$ cat config.mk
export PLATFORM = asap7
export DESIGN_NAME = instr_fetch_unit
export DESIGN_NICKNAME = d
export VERILOG_FILES = /design/src/rtl/instr_fetch_unit.sv
export SDC_FILE = /design/constraint.sdc
export NUM_CORES = 1
export LEC_CHECK = 0
export CAP_MARGIN = 20
export CORE_ASPECT_RATIO = 1.4
export CORE_MARGIN = 0.75
export CORE_UTILIZATION = 65
export CORNER = TC
export CTS_BUF_LIST = BUFx8_ASAP7_75t_R
export CTS_CLUSTER_SIZE = 14
export DETAILED_ROUTE_END_ITERATION = 6
export DONT_BUFFER_PORTS = 1
export PLACE_DENSITY = 0.94
export SETUP_SLACK_MARGIN = 15.0
export SYNTH_ARGS = -nofsm -noshare
export SYNTH_HDL_FRONTEND = slang
export SYNTH_SLANG_ARGS = --single-unit
$ cat constraint.sdc
# times in ps, capacitances in fF
create_clock -name clk -period 480 [get_ports clk]
set_clock_uncertainty 5 [all_clocks]
set_input_delay 72 -clock clk [delete_from_list [all_inputs] [get_ports clk]]
set_output_delay 72 -clock clk [all_outputs]
set_load 10 [all_outputs]
$ cat src/rtl/instr_fetch_unit.sv
// rtl/instr_fetch_unit.sv - PC sequencer and prefetch FIFO reading a combinational program ROM
//
// Ports:
//   clk, rst_n              clock (rising edge), asynchronous active-low reset
//   fetch_en                level, 1 = fetching allowed
//   rom_addr / rom_data     ROM word address (pc[17:2]) and same-cycle instruction word
//   instr_valid/instr_ready decode handshake on the FIFO head
//   instr / instr_pc        head instruction word and its byte PC
//   redirect_valid/_pc      branch redirect: flush and restart at redirect_pc (bits [1:0] ignored)
//   halted                  halt detected (only with FETCH_HALT_DETECT_EN, else tied 0)
//
// Optional build macro: FETCH_HALT_DETECT_EN - stop fetching after a BR XZR word is enqueued.
module instr_fetch_unit #(
    parameter int              PC_W     = 64,
    parameter logic [PC_W-1:0] RESET_PC = {PC_W{1'b0}},
    parameter int              DEPTH    = 2
) (
    input  logic            clk,
    input  logic            rst_n,
    input  logic            fetch_en,
    output logic [15:0]     rom_addr,
    input  logic [31:0]     rom_data,
    output logic            instr_valid,
    input  logic            instr_ready,
    output logic [31:0]     instr,
    output logic [PC_W-1:0] instr_pc,
    input  logic            redirect_valid,
    input  logic [PC_W-1:0] redirect_pc,
    output logic            halted
);

    localparam int          AW       = $clog2(DEPTH);
    localparam logic [AW:0] FULL_CNT = (AW + 1)'(DEPTH);

    localparam logic [1:0] S_IDLE = 2'd0;
    localparam logic [1:0] S_RUN  = 2'd1;
`ifdef FETCH_HALT_DETECT_EN
    localparam logic [1:0]  S_HALT    = 2'd2;
    localparam logic [31:0] HALT_WORD = 32'hD600_03E0;
`endif

    logic [1:0]      state_q, state_d;
    logic [PC_W-1:0] pc_q, pc_d;
    logic [AW-1:0]   rd_ptr_q, rd_ptr_d;
    logic [AW-1:0]   wr_ptr_q, wr_ptr_d;
    logic [AW:0]     count_q, count_d;

    // Storage is only ever read through the valid-gated head, so it needs no reset.
    logic [31:0]     fifo_data_q [DEPTH];
    logic [PC_W-1:0] fifo_pc_q   [DEPTH];

    logic push, pop, full, halt_hit;
    logic unused_redirect_lsbs;

    assign unused_redirect_lsbs = ^redirect_pc[1:0];

    assign rom_addr    = pc_q[17:2];
    assign instr_valid = (count_q != '0);
    assign instr       = instr_valid ? fifo_data_q[rd_ptr_q] : 32'h0;
    assign instr_pc    = instr_valid ? fifo_pc_q[rd_ptr_q] : {PC_W{1'b0}};

`ifdef FETCH_HALT_DETECT_EN
    assign halted = (state_q == S_HALT);
`else
    assign halted = 1'b0;
`endif

    always_comb begin
        pop  = instr_valid && instr_ready;
        full = (count_q == FULL_CNT);
        // A full FIFO can still accept a word when the head leaves on the same edge.
        push = (state_q == S_RUN) && (!full || pop) && !redirect_valid;
`ifdef FETCH_HALT_DETECT_EN
        halt_hit = push && (rom_data == HALT_WORD);
`else
        halt_hit = 1'b0;
`endif

        state_d  = state_q;
        pc_d     = pc_q;
        rd_ptr_d = rd_ptr_q;
        wr_ptr_d = wr_ptr_q;
        count_d  = count_q;

        if (redirect_valid) begin
            // Redirect wins over everything: any same-edge pop/push is dropped.
            state_d  = fetch_en ? S_RUN : S_IDLE;
            pc_d     = {redirect_pc[PC_W-1:2], 2'b00};
            rd_ptr_d = '0;
            wr_ptr_d = '0;
            count_d  = '0;
        end else begin
            if (push) begin
                wr_ptr_d = wr_ptr_q + AW'(1);
                pc_d     = pc_q + PC_W'(4);
            end
            if (pop) begin
                rd_ptr_d = rd_ptr_q + AW'(1);
            end
            case ({push, pop})
                2'b10:   count_d = count_q + (AW + 1)'(1);
                2'b01:   count_d = count_q - (AW + 1)'(1);
                default: count_d = count_q;
            endcase

            case (state_q)
                S_IDLE: if (fetch_en) state_d = S_RUN;
                S_RUN: begin
`ifdef FETCH_HALT_DETECT_EN
                    if (halt_hit)      state_d = S_HALT;
                    else if (!fetch_en) state_d = S_IDLE;
`else
                    if (!fetch_en) state_d = S_IDLE;
`endif
                end
                default: state_d = state_q;
            endcase
        end
    end

    always_ff @(posedge clk or negedge rst_n) begin
        if (!rst_n) begin
            state_q  <= S_IDLE;
            pc_q     <= RESET_PC;
            rd_ptr_q <= '0;
            wr_ptr_q <= '0;
            count_q  <= '0;
        end else begin
            state_q  <= state_d;
            pc_q     <= pc_d;
            rd_ptr_q <= rd_ptr_d;
            wr_ptr_q <= wr_ptr_d;
            count_q  <= count_d;
        end
    end

    always_ff @(posedge clk) begin
        if (push) begin
            fifo_data_q[wr_ptr_q] <= rom_data;
            fifo_pc_q[wr_ptr_q]   <= pc_q;
        end
    end

endmodule

==> results by group, run 1 <==
Floorplan
  • Die area: between 300 and 400 um2
  • Initial core utilization: between 60 and 70%
  • Die width: 15.81 um
  • Core box area: around 280 um2
  • Die H: between 20 and 25 um
  • I/O pins: 215
  • Rows: 73

STA
  • Hold_ws: between 1.5 and 2 ps
  • RSZ-0062 raised after global routing: false
  • Normalized max-slew margin: between 20 and 30%
  • Maximum operating frequency: about 2300 MHz
  • Final TNS setup: 0 ps
  • Final setup viols: 0
  • Final period util: roughly nine tenths
  • Hold Vio Cnt, Final: 0
  • Worst Max-Slew Pin Slew: 227.7 ps
  • Final min period: 431.7 ps
  • Final Max Slew Viols: 0
  • Worst Setup Slack, final: ~48 ps

Global routing
  • Largest net degree at the start of global routing: about 120
  • Total gr overflow: 0
  • First-pass GRT wire length: roughly 6500 um
  • Vias in the first global route: about 13000
  • Global Route Usage Sum: 14.67%

Synthesis
  • Syn Inst Count: about 1500
  • Prevailing post-synth register cell: DFFHQNx1
  • Mapped Area: 186.4 um2
  • Asr flop ratio synth: a little over a quarter
  • Synth unique cells: 32
  • Synth Warn #: 1
  • #FFs+latches synth: 255
  • Avg Cell Area, Syn: approximately 0.13 um2
  • Part of the Yosys area used for sequential elements: between 40% and 50%

Route
  • Via count: ~14000
  • Pre-antenna DRT Iters: 4
  • Antenna Nets Post-Route: 0
  • Wire length per cell: about 2.5 um
  • Vias per cell: around 8.2
  • Wirelength, routed: ~4400 um
  • # DRC: 0
  • DRT iter0 DRCs: 362

Hold path
  • Hold path start: rom_data[17]
  • Hold EP: fifo_data_q[0][17]$_DFFE_PP_
  • Worst min-delay path category: in -> reg
  • Hold Path Depth: 2

Critical path
  • WP data arrival: between 300 and 400 ps
  • CP Class: reg -> out
  • Reg-to-reg endpoint: pc_q[56]$_DFFE_PN0P_
  • Req. time, crit path: 403 ps
  • Reg-to-Reg Start: pc_q[5]$_DFFE_PN0P_
  • Worst R2R Setup Slack: ~77 ps
  • CP Capture Type: output port
  • Reg2Reg Depth: 7
  • CP startpoint kind: flip-flop
  • CP Max Fanout: slightly above 50

Placement
  • Final Wtd Congestion: 0.6113
  • Pre-CTS setup slack: 84.69 ps
  • DP Wirelength: between 2000 and 3000 um
  • Port buffer count: 0

CTS
  • Root Buffer: BUFx8
  • Clk buf depth: 3
  • Setup Buffers After CTS: 0
  • TritonCTS clock tree: done
  • Clk pin slew, worst setup/hold paths: ~18 ps
  • Number of CTS-inserted buffers: 28
  • H-tree levels: 1
  • CTS Sinks: approximately 260
  • Clock latency at the later pin of the worst-skew pair: approximately 85 ps

Power
  • Leakage: approximately 150 nW
  • Max IR drop VDD: 2.984 mV
  • Pwr per Cell Area: about 9600 nW/um2

Flow run
  • Maxcap violations: 0

Cells and area
  • Nets: about 1700
  • Layout cell share with drive strength beyond 1: just over 30%
  • Diode count: 0
  • Commonest non-fill, non-tap cell in the layout: INVx1
  • Synth-to-Final Area Change: 8.556%
  • Commonest cells after routing, fill and taps aside: INVx1, DFFHQNx1, NAND2x1

Outcome
  • Status: finished, final reports clean
[layout make-up]
class	count	area, um2
tie	70	3.062
clock buffer	38	6.648
timing repair buffer	136	10.70
tap	146	4.257
clock inverter	13	0.5832
fill	1222	78.60
multi-input combinational	902	88.95
sequential	255	80.22
inverter	182	7.961
[power breakdown]
| part | internal, mW | switching (mW) |
|---|---|---|
| logic | 0.219 | 0.328 |
| clock network | 0.271 | 0.219 |
| registers | 0.811 | 0.0871 |
[Yosys cell counts, drive strengths merged, types with 8 or more instances]
master / instances / area [um2]
OA21: 132 / 13.47
BUF: 125 / 9.215
AND2: 48 / 4.199
NOR2: 56 / 4.899
NAND2: 168 / 14.70
OR3: 93 / 8.136
AO222: 8 / 1.400
OR4: 43 / 4.389
OR2: 19 / 1.662
DFFASRHQN: 67 / 25.40
DFFHQN: 188 / 54.82
INV: 182 / 7.961
AO221: 18 / 2.624
AO21: 134 / 11.74
OA211: 99 / 11.55
OR5: 13 / 1.516
AND3: 8 / 0.6998
AO32: 30 / 3.499
[cell families (layout without fill, tap and decap cells)]
| logic type | count (synthesis) | after routing | synth area share (%) |
|---|---|---|---|
| flip-flops | 255 | 255 | 43.03 |
| AO/OA/AOI/OAI | 437 | 437 | 24.93 |
| AND/OR/NAND/NOR | 465 | 465 | 22.78 |
| buffers and inverters | 307 | 369 | 9.212 |
| other | 2 | 70 | 0.04692 |
[metrics by stage]
step                cells  util [%]  cell area (um2)  power (mW)
floorplan            1534         -            189.4       1.398
global route         1742     72.03            202.4       1.980
CTS                  1701     70.96            199.4       1.920
global placement     1570     66.28            186.2       1.419
finish               1742     72.03            202.4       1.935
detailed placement   1570     66.28            186.2       1.430
[worst max-delay path, cell delays in order (launching register included)]
cell         delay (ps)
DFFASRHQNx1          80
NAND2x1              28
BUFx3                74
OA211x2              71
[state kept, by name (all words and copies together), names as in the netlist]
signal,cells
pc_q,62
state_q,1
count_q,2
fifo_data_q,64
rd_ptr_q,1
fifo_pc_q,124
wr_ptr_q,1
[layer usage]
| metal | vias to the layer above | routed length [um] | track usage, % |
|---|---|---|---|
| M7 | - | 0 | 0 |
| M6 | 0 | 0 | 0 |
| M5 | 2 | 175 | 4.117 |
| M4 | 177 | 625 | 3.987 |
| M3 | 1397 | 2296 | 32.41 |
| M2 | 7532 | 1255 | 30.76 |
| M1 | 5171 | - | - |
[how the worst max path moves through the flow]
| stage | start | depth (start not counted) | to |
|---|---|---|---|
| 2_1_floorplan | pc_q[5]$_DFFE_PN0P_ | 8 | pc_q[45]$_DFFE_PN0P_ |
| 3_3_place_gp | pc_q[5]$_DFFE_PN0P_ | 7 | pc_q[56]$_DFFE_PN0P_ |
| 3_5_place_dp | pc_q[5]$_DFFE_PN0P_ | 7 | pc_q[56]$_DFFE_PN0P_ |
| 4_1_cts | count_q[1]$_DFFE_PN0P_ | 3 | instr_pc[31] |
| 5_1_grt | count_q[1]$_DFFE_PN0P_ | 3 | instr_pc[31] |
| 6_report | count_q[1]$_DFFE_PN0P_ | 3 | instr_pc[31] |
[repair_timing]
action | 4_1_cts | 5_1_grt
hold endpoints to repair | 148 | 43
endpoints found under the setup margin | 0 | 0
hold buffers | 80 | 41
(Power assumes the default switching activity.)
==> run 2, diff against run 1 <==
--- a/config.mk
+++ b/config.mk
@@ -14,6 +14,7 @@
 export CTS_CLUSTER_SIZE = 14
 export DETAILED_ROUTE_END_ITERATION = 6
 export DONT_BUFFER_PORTS = 1
+export HOLD_SLACK_MARGIN = 6.0
 export PLACE_DENSITY = 0.94
 export SETUP_SLACK_MARGIN = 15.0
 export SYNTH_ARGS = -nofsm -noshare
==> run 2 against run 1 <==
Net effect:
- cell area up 1.2%
- utilization increased by 0.88 points
- worst hold slack improved by 8.4 ps
- critical path type unchanged
- critical endpoint is now instr_pc[24]
- largest power group unchanged
==> results by group, run 2 (synthesized netlist as in run 1, its figures left out) <==
Power
  • Leakage: 155.5 nW (+1.6%)
  • Pwr per Cell Area: 9543 nW/um2 (-0.21%)
  • Design Power: 1.955 mW (+1.0%)
  • Max IR drop VDD: 3.046 mV (+2.1%)

Global routing
  • First-pass GRT wire length: 6732 um (+3.5%)
  • Total gr overflow: 0 (unchanged)
  • Largest net degree at the start of global routing: 119 (unchanged)
  • Global Route Usage Sum: 15.17% (+0.50 points)
  • Vias in the first global route: 13100 (+4.2%)

STA
  • RSZ-0062 raised after global routing: false
  • Final period util: 94.85% (+4.9 points)
  • Final Max Slew Viols: 0 (unchanged)
  • Maximum operating frequency: 2196 MHz (-5.2%)
  • Final min period: 455.3 ps (+23.53 ps)
  • Normalized max-slew margin: 15.14% (-14 points)
  • Hold Vio Cnt, Final: 0 (unchanged)
  • Final TNS setup: 0 ps (unchanged)
  • Worst Max-Slew Pin Slew: 271.6 ps (+43.89 ps)
  • Final setup viols: 0 (unchanged)

Placement
  • Port buffer count: 0 (unchanged)
  • Placed Cells: 1570 (unchanged)
  • Dpl cell area: 186.2 um2 (unchanged)
  • Final Wtd Congestion: 0.6113 (unchanged)
  • DP Wirelength: 2773 um (unchanged)

Cells and area
  • Non-filler cells, final: 1776 (+2.0%)
  • Nets: 1710 (+2.0%)
  • Layout cell share with drive strength beyond 1: 31.66% (+1.5 points)
  • Commonest cells after routing, fill and taps aside: INVx1, DFFHQNx1, NAND2x1
  • Diode count: 0 (unchanged)
  • Synth-to-Final Area Change: 9.886%
  • Post-route cell area: 204.9 um2 (+1.2%)
  • Biggest regs: fifo_pc_q x124, fifo_data_q x64, pc_q x62
  • Commonest non-fill, non-tap cell in the layout: INVx1
  • Reg with most FFs: fifo_pc_q
  • Number of flip-flops in the largest register: 124 (unchanged)

Critical path
  • WP data arrival: 378 ps (+24 ps)
  • CP Capture Type: output port
  • Req. time, crit path: 403 ps (about the same)
  • CP Max Fanout: 118 (+130%)
  • CP startpoint kind: flip-flop
  • Worst R2R Setup Slack: 62 ps (-16 ps)
  • CP Class: reg -> out

CTS
  • TritonCTS clock tree: done
  • Clock latency at the later pin of the worst-skew pair: 85 ps (about the same)
  • H-tree levels: 1 (unchanged)
  • Number of CTS-inserted buffers: 28 (unchanged)
  • Root Buffer: BUFx8
  • Clk buf depth: 3 (unchanged)
  • Clk pin slew, worst setup/hold paths: 16 ps (-2 ps)
  • CTS Sinks: 255 (unchanged)

Route
  • Pre-antenna DRT Iters: 4 (unchanged)
  • DRT iter0 DRCs: 360 (-0.55%)
  • Via count: 14360 (+0.57%)
  • # DRC: 0 (unchanged)
  • Wirelength, routed: 4377 um (+0.57%)
  • Wire length per cell: 2.465 um (-1.4%)
  • Vias per cell: 8.086 (-1.4%)
  • Antenna Nets Post-Route: 0 (unchanged)

Flow run
  • Maxcap violations: 0 (unchanged)

Floorplan
  • I/O pins: 215 (unchanged)
  • Rows: 73 (unchanged)
  • Die H: 21.54 um (unchanged)
  • Die width: 15.81 um (unchanged)
  • Initial core utilization: 66.35% (unchanged)
  • Die area: 340.6 um2 (unchanged)
  • Core box area: 281.0 um2 (unchanged)

Hold path
  • Worst min-delay path category: in -> reg

Outcome
  • Status: finished, final reports clean
==> run 2: path summary, 6_finish.rpt <==
| kind | cells after the start | endpoint | from |
|---|---|---|---|
| setup / recovery | 3 | instr_pc[24] | rd_ptr_q$_DFFE_PN0P_ |
| max in group asynchronous | 3 | pc_q[10]$_DFFE_PN0P_ | rst_n |
| hold / removal | 2 | pc_q[43]$_DFFE_PN0P_ | redirect_pc[43] |
| min in group asynchronous | 3 | pc_q[43]$_DFFE_PN0P_ | rst_n |
| hold reg to reg | 1 | fifo_pc_q[0][23]$_DFFE_PP_ | fifo_pc_q[0][23]$_DFFE_PP_ |
| setup reg to reg | 8 | pc_q[56]$_DFFE_PN0P_ | pc_q[5]$_DFFE_PN0P_ |
==> run 2: routing by layer <==
metal	routed length [um]	track usage, %	up-vias
M7	0	0	-
M6	0	0	0
M5	166	3.757	2
M4	637	3.647	188
M3	2337	34.26	1416
M2	1235	31.80	7515
M1	-	-	5239
==> run 2: cell type report <==
type | count | area, um2
Multi-Input combinational cell | 902 | 88.95
Sequential cell | 255 | 80.22
Fill cell | 1185 | 76.12
Timing Repair Buffer | 170 | 13.18
Inverter | 182 | 7.961
Clock buffer | 38 | 6.648
Tap cell | 146 | 4.257
Tie cell | 70 | 3.062
Clock inverter | 13 | 0.5832
==> run 2: what timing repair did <==
item	4_1_cts	5_1_grt
endpoints found under the hold margin	196	14
setup buffers	0	0
hold buffers	143	12
==> run 2: power by group <==
group / total (mW) / internal [mW] / switching [mW] / leakage (nW)
registers: 0.898 / 0.811 / 0.0872 / 54.6
clock network: 0.490 / 0.271 / 0.219 / 9.43
logic: 0.567 / 0.233 / 0.334 / 91.5
==> run 2: worst max-delay path: stages, from the launching register on <==
cell and delay (ps):
DFFASRHQNx1 69, BUFx10 42, NAND2x1 49, OA211x2 55
==> run 2: metrics by stage <==
stage	setup slack [ps]	hold WS (ps)	utilization [%]
global placement	87.44	48.03	66.28
detailed placement	84.69	47.72	66.28
global route	38.38	6.919	72.91
finish	24.72	10.23	72.91
CTS	53.46	6.022	72.60
floorplan	118.9	45.84	-
==> run 3, diff against run 2 <==
--- a/config.mk
+++ b/config.mk
@@ -8,14 +8,14 @@
 export CAP_MARGIN = 20
 export CORE_ASPECT_RATIO = 1.4
 export CORE_MARGIN = 0.75
-export CORE_UTILIZATION = 65
+export CORE_UTILIZATION = 70
 export CORNER = TC
 export CTS_BUF_LIST = BUFx8_ASAP7_75t_R
 export CTS_CLUSTER_SIZE = 14
 export DETAILED_ROUTE_END_ITERATION = 6
 export DONT_BUFFER_PORTS = 1
 export HOLD_SLACK_MARGIN = 6.0
-export PLACE_DENSITY = 0.94
+export PLACE_DENSITY = 0.95
 export SETUP_SLACK_MARGIN = 15.0
 export SYNTH_ARGS = -nofsm -noshare
 export SYNTH_HDL_FRONTEND = slang
==> constraint.sdc (replaced) <==
# times in ps, capacitances in fF
create_clock -name clk -period 580 [get_ports clk]
set_clock_uncertainty 5 [all_clocks]
set_input_delay 87 -clock clk [delete_from_list [all_inputs] [get_ports clk]]
set_output_delay 87 -clock clk [all_outputs]
set_load 10 [all_outputs]
==> run 3 against run 2 <==
Net effect:
- wire length fell by 7.0%
- largest cell class unchanged
- sequential share of layout area increased by 1.5 points
- flip-flop and latch count unchanged
- combinational power fell by 22%
- worst setup slack improved by 64 ps
- global-route usage barely moved
- clock power fell by 16%
- count of clock-buffer cells in the layout rose by 1
==> results by group, run 3 (synthesized netlist as in run 1, its figures left out) <==
CTS
  • H-tree levels: 1 (unchanged)
  • Clk buf depth: 3 (unchanged)
  • Clk pin slew, worst setup/hold paths: 17 ps (about the same)
  • TritonCTS clock tree: done
  • Root Buffer: BUFx8
  • Clock latency at the later pin of the worst-skew pair: 85 ps (about the same)
  • Setup Buffers After CTS: 0 (unchanged)
  • CTS Sinks: 255 (unchanged)
  • Number of CTS-inserted buffers: 28 (unchanged)

Global routing
  • First-pass GRT wire length: 6334 um (-5.9%)
  • Vias in the first global route: 12380 (-5.5%)
  • Largest net degree at the start of global routing: 99 (-17%)
  • Total gr overflow: 0 (unchanged)
  • Global Route Usage Sum: 15.20% (+0.025 points)

Power
  • Sw Ratio: 32.44% (-0.32 points)
  • Sw Pwr: 0.5179 mW (-19%)
  • Leakage: 148.1 nW (-4.8%)
  • Comb pwr share: 27.6% (-1.4 points)
  • Max IR drop VDD: 2.557 mV (-16%)
  • Sequential power share: 46.5% (+0.6 points)
  • Pwr per Cell Area: 8088 nW/um2 (-15%)
  • Clock network power share: 25.9% (+0.8 points)
  • Internal: 1.078 mW (-18%)

Floorplan
  • Core box area: 264.0 um2 (-6.1%)
  • Die area: 318.2 um2 (-6.6%)
  • Rows: 71 (-2.7%)
  • I/O pins: 215 (unchanged)
  • Die H: 20.81 um (-3.4%)
  • Die width: 15.29 um (-3.3%)
  • Initial core utilization: 70.63% (+4.3 points)

Route
  • Wirelength, routed: 4070 um (-7.0%)
  • Via count: 13730 (-4.4%)
  • # DRC: 0 (unchanged)
  • Antenna Nets Post-Route: 0 (unchanged)
  • Wire length per cell: 2.434 um (-1.2%)
  • Vias per cell: 8.211 (+1.5%)
  • Pre-antenna DRT Iters: 4 (unchanged)
  • DRT iter0 DRCs: 487 (+35%)

STA
  • RSZ-0062 raised after global routing: false
  • Final setup viols: 0 (unchanged)
  • Normalized max-slew margin: 0.5684% (-15 points)
  • Worst Max-Slew Pin Slew: 318.2 ps (+46.63 ps)
  • Final TNS setup: 0 ps (unchanged)
  • Final min period: a little under 500 ps
  • Hold Vio Cnt, Final: 0 (unchanged)
  • Maximum operating frequency: ~2000 MHz
  • Final period util: between 80% and 90%
  • Hold_ws: 9.434 ps (-0.7920 ps)
  • Final Max Slew Viols: 0 (unchanged)

Cells and area
  • Commonest non-fill, non-tap cell in the layout: INVx1
  • Diode count: 0 (unchanged)
  • Nets: 1609 (-5.9%)
  • Synth-to-Final Area Change: 5.873%
  • Commonest cells after routing, fill and taps aside: INVx1, DFFHQNx1, NAND2x1
  • Filler cells: 1174 (-0.93%)
  • Number of flip-flops in the largest register: 124 (unchanged)
  • Layout cell share with drive strength beyond 1: 27.45% (-4.2 points)
  • Biggest regs: fifo_pc_q x124, fifo_data_q x64, pc_q x62
  • Reg with most FFs: fifo_pc_q

Hold path
  • Worst min-delay path category: in -> reg
  • Hold Path Depth: 2 (unchanged)

Outcome
  • Status: finished, final reports clean

Flow run
  • Maxcap violations: 0 (unchanged)

Placement
  • Port buffer count: 0 (unchanged)
  • DP Wirelength: 2693 um (-2.9%)
  • Final Wtd Congestion: 0.5988 (-2.0%)

Critical path
  • CP startpoint kind: flip-flop
  • WP data arrival: 399 ps (+21 ps)
  • CP Capture Type: output port
  • CP Max Fanout: 98 (-17%)
  • Reg2Reg Depth: 6 (-2)
  • CP Class: reg -> out
  • Req. time, crit path: 488 ps (+85 ps)
[run 3: cell count changes in the layout (fill, tap and decap cells not counted), sizes merged]
cell,change
BUF,-100
[run 3: worst paths after layout]
path	startpoint	slack [ps]	end
max	rd_ptr_q$_DFFE_PN0P_	89	instr_pc[24]
max reg2reg	pc_q[5]$_DFFE_PN0P_	141	pc_q[51]$_DFFE_PN0P_
min	redirect_valid	9	count_q[1]$_DFFE_PN0P_
max in group asynchronous	rst_n	510	pc_q[10]$_DFFE_PN0P_
min reg2reg	fifo_pc_q[0][23]$_DFFE_PP_	50	fifo_pc_q[0][23]$_DFFE_PP_
min in group asynchronous	rst_n	24	pc_q[42]$_DFFE_PN0P_
[run 3: critical path, cell delays in order, from the launching register on]
cell and delay (ps):
DFFASRHQNx1 68, BUFx6f 40, NAND2x1 56, OA211x2 56
[run 3: power groups by stage]
stage          Combinational (mW)  Clock, mW  Sequential, mW
2_1_floorplan               0.410          0           0.747
6_report                    0.441      0.413           0.742
5_1_grt                     0.459      0.429           0.747
4_1_cts                     0.437      0.413           0.742
3_3_place_gp                0.420          0           0.753
3_5_place_dp                0.427          0           0.756
[run 3: final cells by class]
type / instances / area [um2] / share of cell area (%)
multi-input combinational: 902 / 88.95 / 45.07
clock inverter: 13 / 0.7144 / 0.3619
inverter: 182 / 7.961 / 4.033
tie: 70 / 3.062 / 1.551
tap: 142 / 4.141 / 2.098
clock buffer: 39 / 6.823 / 3.457
sequential: 255 / 80.22 / 40.64
timing repair buffer: 69 / 5.511 / 2.792
[run 3: what timing repair did]
action | CTS | global route
setup endpoints to repair | 0 | 0
endpoints found under the hold margin | 103 | 18
hold buffers | 38 | 17
[run 3: metrics by stage]
step	std cells	total power, mW	area, um2	util [%]	setup slack, ps
4_1_cts	1655	1.592	196.1	74.31	146.0
3_3_place_gp	1565	1.174	185.7	70.36	154.3
6_report	1672	1.596	197.4	74.77	89.19
2_1_floorplan	1534	1.157	189.4	-	218.9
5_1_grt	1672	1.636	197.4	74.77	107.3
3_5_place_dp	1565	1.182	185.7	70.36	155.6
[run 3: metal layers]
layer	vias to the layer above	track usage (%)	wire [um]
M1	5038	-	-
M2	7243	31.42	1151
M3	1253	33.45	2124
M4	192	4.747	600
M5	2	4.373	193
M6	0	0	1
M7	-	0	0
